### src/rtl/mem_responder_pkg.sv
// Shared types for the memory responder: FSM state encoding and port grant codes.
package mem_responder_pkg;

  typedef enum logic [1:0] {
    MEMRESP_IDLE   = 2'd0,
    MEMRESP_WAIT   = 2'd1,
    MEMRESP_ACCESS = 2'd2,
    MEMRESP_RESP   = 2'd3
  } state_e;

  typedef enum logic {
    GRANT_I = 1'b0,
    GRANT_D = 1'b1
  } grant_e;

  // Wide enough for the largest legal LATENCY-1 (14).
  localparam int CNT_W = 4;

endpackage

### src/rtl/mem_responder.sv
// Arbitrates instruction-fetch and data requests onto one synchronous RAM,
// with a programmable wait before each access and a one-cycle ready pulse back.
module mem_responder
  import mem_responder_pkg::*;
#(
  parameter int ADDR_WIDTH = 16,
  parameter int DATA_WIDTH = 16,
  parameter int LATENCY    = 2
) (
  input  logic                  clk,
  input  logic                  reset,
  input  logic                  i_mem_read,
  input  logic [ADDR_WIDTH-1:0] i_address,
  output logic [DATA_WIDTH-1:0] i_data,
  output logic                  i_ready,
  input  logic                  d_mem_read,
  input  logic                  d_mem_write,
  input  logic [ADDR_WIDTH-1:0] d_address,
  input  logic [DATA_WIDTH-1:0] d_wdata,
  output logic [DATA_WIDTH-1:0] d_rdata,
  output logic                  d_ready,
  output logic                  mem_en,
  output logic                  mem_we,
  output logic [ADDR_WIDTH-1:0] mem_addr,
  output logic [DATA_WIDTH-1:0] mem_wdata,
  input  logic [DATA_WIDTH-1:0] mem_rdata
);

  localparam logic [CNT_W-1:0] CNT_LOAD = CNT_W'(LATENCY - 1);

  state_e                state_q, state_d;
  grant_e                grant_q, grant_d;
  logic                  op_we_q, op_we_d;
  logic [ADDR_WIDTH-1:0] addr_q, addr_d;
  logic [DATA_WIDTH-1:0] wdata_q, wdata_d;
  logic [CNT_W-1:0]      cnt_q, cnt_d;
  logic                  mem_en_q, mem_en_d;
  logic                  mem_we_q, mem_we_d;
  logic                  i_ready_q, i_ready_d;
  logic                  d_ready_q, d_ready_d;
  logic [DATA_WIDTH-1:0] i_data_q, i_data_d;
  logic [DATA_WIDTH-1:0] d_rdata_q, d_rdata_d;

  always_comb begin
    state_d   = state_q;
    grant_d   = grant_q;
    op_we_d   = op_we_q;
    addr_d    = addr_q;
    wdata_d   = wdata_q;
    cnt_d     = cnt_q;
    mem_en_d  = 1'b0;
    mem_we_d  = 1'b0;
    i_ready_d = 1'b0;
    d_ready_d = 1'b0;

    // RAM read data arrives during RESP, so the data outputs pass it straight
    // through in that cycle and hold it afterwards.
    i_data_d  = (state_q == MEMRESP_RESP && grant_q == GRANT_I) ? mem_rdata : i_data_q;
    d_rdata_d = (state_q == MEMRESP_RESP && grant_q == GRANT_D && !op_we_q) ? mem_rdata
                                                                            : d_rdata_q;

    case (state_q)
      MEMRESP_IDLE: begin
        // Data port wins: the older instruction sitting in MEM must not stall.
        if (d_mem_read || d_mem_write) begin
          grant_d = GRANT_D;
          op_we_d = d_mem_write;
          addr_d  = d_address;
          wdata_d = d_wdata;
          cnt_d   = CNT_LOAD;
          state_d = MEMRESP_WAIT;
        end else if (i_mem_read) begin
          grant_d = GRANT_I;
          op_we_d = 1'b0;
          addr_d  = i_address;
          wdata_d = d_wdata;
          cnt_d   = CNT_LOAD;
          state_d = MEMRESP_WAIT;
        end
      end
      MEMRESP_WAIT: begin
        if (cnt_q == '0) begin
          state_d  = MEMRESP_ACCESS;
          mem_en_d = 1'b1;
          mem_we_d = op_we_q;
        end else begin
          cnt_d = cnt_q - 1'b1;
        end
      end
      MEMRESP_ACCESS: begin
        state_d   = MEMRESP_RESP;
        i_ready_d = (grant_q == GRANT_I);
        d_ready_d = (grant_q == GRANT_D);
      end
      default: begin
        state_d = MEMRESP_IDLE;
      end
    endcase
  end

  always_ff @(posedge clk) begin
    if (reset) begin
      state_q   <= MEMRESP_IDLE;
      grant_q   <= GRANT_I;
      op_we_q   <= 1'b0;
      addr_q    <= '0;
      wdata_q   <= '0;
      cnt_q     <= '0;
      mem_en_q  <= 1'b0;
      mem_we_q  <= 1'b0;
      i_ready_q <= 1'b0;
      d_ready_q <= 1'b0;
      i_data_q  <= '0;
      d_rdata_q <= '0;
    end else begin
      state_q   <= state_d;
      grant_q   <= grant_d;
      op_we_q   <= op_we_d;
      addr_q    <= addr_d;
      wdata_q   <= wdata_d;
      cnt_q     <= cnt_d;
      mem_en_q  <= mem_en_d;
      mem_we_q  <= mem_we_d;
      i_ready_q <= i_ready_d;
      d_ready_q <= d_ready_d;
      i_data_q  <= i_data_d;
      d_rdata_q <= d_rdata_d;
    end
  end

  assign mem_en    = mem_en_q;
  assign mem_we    = mem_we_q;
  assign mem_addr  = addr_q;
  assign mem_wdata = wdata_q;
  assign i_ready   = i_ready_q;
  assign d_ready   = d_ready_q;
  assign i_data    = i_data_d;
  assign d_rdata   = d_rdata_d;

endmodule
### config.mk
export PLATFORM = ihp-sg13g2
export DESIGN_NAME = mem_responder
export DESIGN_NICKNAME = d
export VERILOG_FILES = /design/src/rtl/mem_responder_pkg.sv /design/src/rtl/mem_responder.sv
export SDC_FILE = /design/constraint.sdc
export NUM_CORES = 1
export LEC_CHECK = 0
export BUFFER_PORTS_ARGS = -buffer_cell sg13g2_buf_2
export CELL_PAD_IN_SITES_DETAIL_PLACEMENT = 1
export CELL_PAD_IN_SITES_GLOBAL_PLACEMENT = 2
export CORE_MARGIN = 24
export CORE_UTILIZATION = 36
export CTS_CLUSTER_SIZE = 5
export DETAILED_ROUTE_END_ITERATION = 6
export PLACE_DENSITY_LB_ADDON = 0.1
export SLEW_MARGIN = 20
export SYNTH_ARGS = -nofsm -noshare
export SYNTH_HDL_FRONTEND = slang
export SYNTH_SLANG_ARGS = --single-unit
### constraint.sdc
create_clock -name clk -period 2.1 [get_ports clk]
set_input_delay 0 -clock clk [delete_from_list [all_inputs] [get_ports clk]]
set_output_delay 0 -clock clk [all_outputs]
set_load 0.1 [all_outputs]
==> results.cfg, run 1 <==
[timing]
skew_ns = 0.003372
rsz0062_at_grt = false
drv_fanout = 1
fin_crit_ns = 1.732
hold_viol_final = 0
hold_ws_ns = 0.007943
fin_crit_sh = 0.8250
slew_viol_final = 0
setup_viol = 0
tightest_slew_ns = 0.3720
fmax_mhz = 577.2
maxSlewHeadroom = 0.8516
final.setup.tns_ns = 0

[clock_tree]
cts_buffers = 17
cts_buffer_depth = 2
htree_levels = 4
clkSlewWorstSetupHoldPaths_ns = 0.03
cts_tree = done
cts.sinks = 76
post_cts_resized = 0
worstSkewPairLatency_ns = 0.33
ctsRootBufferMaster = buf_4
cts_setup_buffers = 0

[route]
firstDrtPassIters = 4
vias_per_cell = 4.739
drc = 0
totalWireLength_microns = 15940
vias = 2957
wire_per_inst_microns = 25.54
antenna_left = 0
drt_iter0_drc = 105

[yosys]
syn_area_sq_um = 6294
synth_top_area_frac = 0.5915
synth_cells = 320
synth_largest_area_cell = dfrbpq_1
synth_warnings = 1
syn_area_per_cell_sq_um = 19.67
yosysSeqAreaShare = 0.5915
synth_commonest_cells = 76 x dfrbpq_1, 37 x nand2_1, 36 x nor2_1
yosysUniqueCellTypes = 27
synth_ff_type = dfrbpq_1
yosysMostFrequentCell = dfrbpq_1
synth-seq-cells = 76
yosys-top-cells-area = dfrbpq_1 59%, mux2_1 9.2%, mux2_2 5.1%, nor2b_1 4.9%, nand2_1 4.3%

[global_routing]
antenna_found_initial = 0
grt_usage = 0.06631
grt_max_degree = 17
grt_overflow = 0
grt_pass1_wl_microns = 24210
grt_pass1_vias = 3428

[outcome]
violations = max-fanout violations
status = finished with violations

[power]
power.leakage_nw = 470.8
peakVddDrop_uv = 3587
power_density_nw_per_um2 = 395.4

[place]
hpwl_microns = 12330
portBuffers = 136
placed_cell_area_sq_um = 8076
gp_congestion = 0.5367
place_inst = 537

[floorplanning]
initial_core_util = 0.3710
fp.dieArea_sq_um = 32480
die_w_microns = 180.2
nWellTaps = 0
fp.coreArea_sq_um = 16960
die_height_microns = 180.2
pin_count = 137
row_count = 34

[setup_path]
cpPeakStageDelay_ns = 0.31
arrival_ns = 1.73
crit_path_end_kind = output port
critical-path-slowest-cell = buf_1
critical_path_class = reg2out
ff2ff_path_depth = 6
required_ns = 2.10
r2r_start = state_q[0]
crit_fanout = 8
cp_cell_sequence = nand2_2 -> nor3_2 -> buf_1 -> mux2_2 -> buf_2
ff2ff_setup_slack_ns = 0.37
startpoint_type = flip-flop
critPathLaunch = state_q[0]

[run]
max_cap_violations = 0

[hold_path]
min-delay-start = d_address[3]
min_path_cells = 4
hp-class = in2reg

[final_layout]
final_nets = 691
stdcell_count = 624
fin_area_sq_um = 9567
syn2layout_area_growth_pct = 52.00
drive_gt1_frac = 0.2772
antenna_cells = 0
## final timing paths
| check | endpoint |
|---|---|
| max | d_rdata[12] |
| min reg2reg | mem_wdata[3] |
| max reg2reg | mem_addr[6] |
| min | mem_addr[3] |
## per-layer routing
layer   GRT usage  up-vias  wire (microns)
Metal1          -     1660               -
Metal2     0.1617     1283            8722
Metal3     0.1090       14            7149
Metal4          0        0              66
Metal5          0        -               0
## repair_timing
item / in CTS / in global routing
setup endpoints to repair: 0 / 0
hold buffers: 66 / 0
hold endpoints to repair: 68 / 0
## per-stage QoR
stage	setup WS [ns]	total power, mW	utilization
after floorplan	0.7584	2.593	-
after global placement	0.7433	2.758	0.4760
after detailed placement	0.6651	2.767	0.4760
after CTS	0.2891	3.825	0.5640
after global routing	0.1963	3.935	0.5640
final	0.3675	3.783	0.5640
## cell families after synthesis
logic type,after synthesis,share of synthesized area
AOI/OAI and AO/OA,27,0.04006
buffers and inverters,24,0.03286
DFF,76,0.5915
muxes,48,0.1430
other,1,0.001153
and+or+nand+nor,144,0.1914
## area by class of cell
cell class              count  area (sq um)
repair buffers            228          2500
flip-flops and latches     76          3723
clock buffers              17         391.9
fillers                  1124          7397
multi-input cells         219          2357
clock inverters             4         21.77
tie cells                  76         551.6
inverters                   4         21.77
## sequential cells by signal, summed over array words and instances (netlist names)
signal	cells
cnt_q	4
d_rdata_q	16
d_ready	1
grant_q	1
i_data_q	16
i_ready	1
mem_addr	16
mem_en	1
mem_wdata	16
mem_we	1
op_we_q	1
state_q	2
## cells in the final DEF, fill, tap and decap left out, drive strengths merged
cell / netlist / routed
nand2b: 4 / 4
a221oi: 1 / 1
buf: 20 / 179
a21oi: 24 / 24
tiehi: 1 / 76
nand2: 38 / 38
nor2b: 35 / 35
inv: 4 / 8
or4: 1 / 1
or2: 1 / 1
dfrbpq: 76 / 76
nor3: 23 / 23
nand3b: 2 / 2
nor4: 2 / 2
o21ai: 1 / 1
a22oi: 1 / 1
nor2: 37 / 37
and2: 1 / 1
mux2: 48 / 48
dlygate4sd3: 0 / 66
## power breakdown
| group | total [mW] | internal, mW | switching (mW) |
|---|---|---|---|
| sequential | 2.10 | 2.07 | 0.0312 |
| combinational | 0.726 | 0.241 | 0.485 |
| clock | 0.956 | 0.579 | 0.377 |
| total | 3.78 | 2.89 | 0.893 |
## worst max-delay path: cells and delay by family, from the launching register on
family | cells | cell delay [ns]
mux | 1 | 0.25
flops | 1 | 0.26
buf+inv | 2 | 0.51
simple gates | 2 | 0.39
Power figures use the tool's default switching activity.
==> run 2, diff against run 1 <==
CORE_UTILIZATION = 30   (was 36)
clock period = 1.55 ns   (was 2.1 ns; I/O delays follow)
==> run 2 against run 1 <==
The flow still finishes with violations (max-fanout violations). Clock-buffer cell count unchanged. Routed wire length up 1.6%. Design area up 1.4%. Clock power rose by 130%. Via count shrank 1.0%. Sequential cell count unchanged. Final cell count is 2.1% lower. Register-to-register slack got worse by 0.12 ns. First-iteration DRC count rose by 19%. Combinational power rose by 33%. Sequential share of layout area down 0.54 points. Critical endpoint is now d_rdata[0]. Largest cell class unchanged. Highest routed layer unchanged.
==> results.cfg, run 2 (same netlist as run 1, synthesis figures left out) <==
[outcome]
status = finished with violations
violations = max-fanout violations

[floorplanning]
initial_core_util = 0.3115
die_w_microns = 192.8
pin_count = 137
die_height_microns = 192.8
nWellTaps = 0
row_count = 37
fp.dieArea_sq_um = 37190
fp.coreArea_sq_um = 20210

[setup_path]
startpoint_type = flip-flop
critPathLaunch = state_q[0]
cpPeakStageDelay_ns = 0.25
required_ns = 1.55
critical_path_class = reg2out
path_common_cell = buf_2
r2r-end = mem_addr[5]
ff2ff_setup_slack_ns = 0.25
critical-path-slowest-cell = dfrbpq_1
cp_cell_sequence = nand2_2 -> nor3_2 -> buf_8 -> buf_2 -> mux2_2 -> buf_2
r2r_start = state_q[0]
arrival_ns = 1.36
crit_path_end_kind = output port
crit_fanout = 8
ff2ff_path_depth = 5

[clock_tree]
clkSlewWorstSetupHoldPaths_ns = 0.03
cts.sinks = 76
cts_tree = done
worstSkewPairLatency_ns = 0.29
cts_buffer_depth = 2
htree_levels = 4
ctsRootBufferMaster = buf_8
cts_buffers = 17

[global_routing]
antenna_found_initial = 0
use_metal4 = 0.0002414
grt_max_degree = 17
grt_overflow = 0
grt_use_metal3 = 0.09794
grt_pass1_wl_microns = 24110
metal2_usage = 0.1457
grt_usage = 0.05968
grt_pass1_vias = 3394
top_usage_layer = Metal2

[timing]
fin_crit_sh = 0.8744
slew_viol_final = 0
tightest_slew_ns = 0.4405
skew_ns = 0.004487
setup_viol = 0
hold_viol_final = 0
rsz0062_at_grt = false
maxSlewHeadroom = 0.8243
hold_ws_ns = 0.002269
fin_crit_ns = 1.355
drv_fanout = 1
fmax_mhz = 737.9
final.setup.tns_ns = 0

[place]
hpwl_microns = 12960
placed_cell_area_sq_um = 8207
gp_congestion = 0.5435
portBuffers = 136

[final_layout]
layout_common_cells = 141 x buf_2, 76 x dfrbpq_1, 76 x tiehi
layout_commonest_cell = buf_2
final_nets = 678
antenna_cells = 0
fin_area_sq_um = 9702
drive_gt1_frac = 0.3011
syn2layout_area_growth_pct = 54.14

[route]
drt_iter0_drc = 125
vias_per_cell = 4.791
firstDrtPassIters = 4
totalWireLength_microns = 16190
vias = 2927
wire_per_inst_microns = 26.50
antenna_left = 0
drc = 0

[power]
power.leakage_nw = 678.0
power_density_nw_per_um2 = 619.8
peakVddDrop_uv = 13330

[hold_path]
min_path_cells = 4
min_to = cnt_q[1]
hp-class = in2reg
min-delay-start = d_mem_read

[run]
max_cap_violations = 0
==> run 2: layer usage <==
layer,vias to the layer above,wire length [microns]
Metal2,1288,8842
Metal3,4,7332
Metal1,1635,-
Metal5,-,0
Metal4,0,19
==> run 2: worst max-delay path by stage <==
stage | to | slack, ns | cells past startpoint
6_report | d_rdata[0] | 0.19 | 6
3_5_place_dp | mem_addr[5] | 0.20 | 5
2_1_floorplan | i_data_q[13] | 0.21 | 5
4_1_cts | i_data[14] | 0.03 | 5
3_3_place_gp | mem_wdata[9] | 0.29 | 5
5_1_grt | i_data[8] | 0.06 | 5
==> run 2: worst max-delay path: cells and delay by family, from the launching register on <==
kind	cells	cell delay, ns
buffers and inverters	3	0.41
DFF	1	0.25
and+or+nand+nor	2	0.22
muxes	1	0.19
==> run 2: repair_timing <==
action / 4_1_cts / 5_1_grt
pin swaps: 2 / 1
setup buffers: 3 / 4
hold endpoints to repair: 52 / 0
endpoints found under the setup margin: 18 / 10
hold buffers: 40 / 0
resized for setup: 1 / 0
==> run 2: final cells by class <==
cell class	instances	area, sq um
tie cells	76	551.6
clock buffers	17	749.3
flip-flops and latches	76	3723
inverters	4	21.77
fillers	1343	10510
repair buffers	215	2277
multi-input cells	219	2357
clock inverters	4	21.77
==> run 2: per-stage QoR <==
step	setup slack [ns]	util	total power [mW]	instances
3_3_place_gp	0.2881	0.4061	3.780	543
2_1_floorplan	0.2084	-	3.514	395
6_report	0.1948	0.4801	6.013	611
3_5_place_dp	0.2022	0.4061	3.789	543
4_1_cts	0.03268	0.4787	6.077	607
5_1_grt	0.05879	0.4801	6.229	611
==> run 2: where the power goes <==
group / switching, mW / internal [mW]
combinational: 0.652 / 0.313
sequential: 0.0462 / 2.81
clock: 0.643 / 1.55
==> run 3, diff against run 2 <==
CORE_ASPECT_RATIO = 1.75   (was default)
==> run 3 against run 2 <==
The flow still finishes with violations (max-fanout violations). Global-route usage is essentially flat. Via count rose by 0.96%. First-iteration DRC count decreased by 3.2%. Critical path depth increased by 2. Utilization fell by 0.41 points. Critical endpoint is now mem_addr[15]. Largest cell class unchanged. Highest routed layer unchanged.
==> results.cfg, run 3 (same netlist as run 1, synthesis figures left out) <==
[outcome]
status = finished with violations
violations = max-fanout violations

[timing]
hold_viol_final = 0
fin_crit_sh = 0.8980
fin_crit_ns = 1.392
skew_ns = 0.003452
tightest_slew_ns = 0.2622
setup_viol = 0
fmax_mhz = 718.4
maxSlewHeadroom = 0.8954
final.setup.tns_ns = 0
slew_viol_final = 0
drv_fanout = 1
rsz0062_at_grt = false

[floorplanning]
row_count = 50
die_height_microns = 239.6
initial_core_util = 0.3043
pin_count = 137
die_w_microns = 157.5
fp.coreArea_sq_um = 20680
nWellTaps = 0
fp.dieArea_sq_um = 37740

[route]
vias_per_cell = 4.758
wire_per_inst_microns = 26.06
dr_wl_metal4_microns = 121
drc = 0
vias = 2955
firstDrtPassIters = 4
metal3_length_microns = 7636
drt_iter0_drc = 121
totalWireLength_microns = 16180
wl_metal2_microns = 8426
antenna_left = 0

[global_routing]
grt_use_metal3 = 0.09987
grt_pass1_vias = 3400
top_usage_layer = Metal2
antenna_found_initial = 0
metal2_usage = 0.1435
use_metal4 = 0
grt_overflow = 0
grt_usage = 0.05989
grt_max_degree = 17
grt_pass1_wl_microns = 24390

[setup_path]
critPathLaunch = d_mem_write
required_ns = 1.72
startpoint_type = input port
crit_fanout = 8
arrival_ns = 1.56
critical_path_class = in2reg
r2r_start = state_q[0]
crit_path_end_kind = flip-flop

[clock_tree]
cts_buffer_depth = 2
cts_setup_buffers = 0
cts_buffers = 17
ctsRootBufferMaster = buf_8
clkSlewWorstSetupHoldPaths_ns = 0.03
worstSkewPairLatency_ns = 0.30
cts.sinks = 76
htree_levels = 4
cts_tree = done

[final_layout]
fillers = 1360
seq_area_sq_um = 3723
multi_input_area_sq_um = 2357
layout_commonest_cell = buf_2
antenna_cells = 0
final_nets = 688
syn2layout_area_growth_pct = 56.41
drive_gt1_frac = 0.2899
layout_common_cells = 141 x buf_2, 76 x dfrbpq_1, 76 x tiehi
post-route-util = 0.4760

[place]
portBuffers = 136
hpwl_microns = 12730
gp_congestion = 0.5421

[hold_path]
min-delay-start = d_address[8]
hp-class = in2reg

[power]
peakVddDrop_uv = 6468
power_density_nw_per_um2 = 613.3
power.leakage_nw = 708.0
total_power_mw = 6.038

[run]
max_cap_violations = 0
run 3: cell types whose count changed in the layout (fill, tap and decap cells not counted):
cell	before	now
buf_8	7	1
buf_4	0	2
buf_1	28	25
dlygate4sd3_1	40	57
run 3: per-stage QoR:
stage	instance area, sq um	cells	hold WS [ns]	worst slack, ns
floorplan	6838	395	0.06621	0.2084
global placement	8139	543	0.1721	0.3260
detailed placement	8139	543	0.1775	0.3204
CTS	9841	621	0.0005222	0.02308
global route	9845	621	0.0001668	0.02287
finish	9845	621	0.009024	0.1581
run 3: power breakdown:
group	switching (mW)	internal, mW	total, mW
Combinational	0.652	0.322	0.974
Sequential	0.0433	2.81	2.85
Clock	0.661	1.55	2.21
run 3: area by class of cell:
class                   count  area share
multi-input cells         219      0.2394
clock buffers              17     0.07612
repair buffers            225      0.2459
clock inverters             4    0.002212
inverters                   4    0.002212
tie cells                  76     0.05603
flip-flops and latches     76      0.3782
run 3: worst max-delay path, cell delays in order:
cell	delay [ns]
dlygate4sd3_1	0.35
buf_2	0.09
or2_1	0.18
buf_1	0.25
mux2_1	0.21
dlygate4sd3_1	0.39
nor2_1	0.06
nor3_1	0.04
run 3: repair_timing:
item                                    CTS  global route
endpoints found under the setup margin    0            15
hold buffers                             57             0
gates resized for setup                   0             2
endpoints found under the hold margin    61             0
run 3: path summary, 6_finish.rpt:
kind              endpoint  slack, ns  depth (start not counted)
max           mem_addr[15]       0.16                          8
max reg2reg   mem_wdata[8]       0.36                          6
min reg2reg  mem_wdata[12]       0.30                          2
min            mem_addr[8]      0.009                          4
run 3: metal layers:
metal | up-vias | share of wire
Metal1 | 1653 | -
Metal2 | 1286 | 0.52
Metal5 | - | 0
Metal4 | 0 | 0.0075
Metal3 | 16 | 0.47
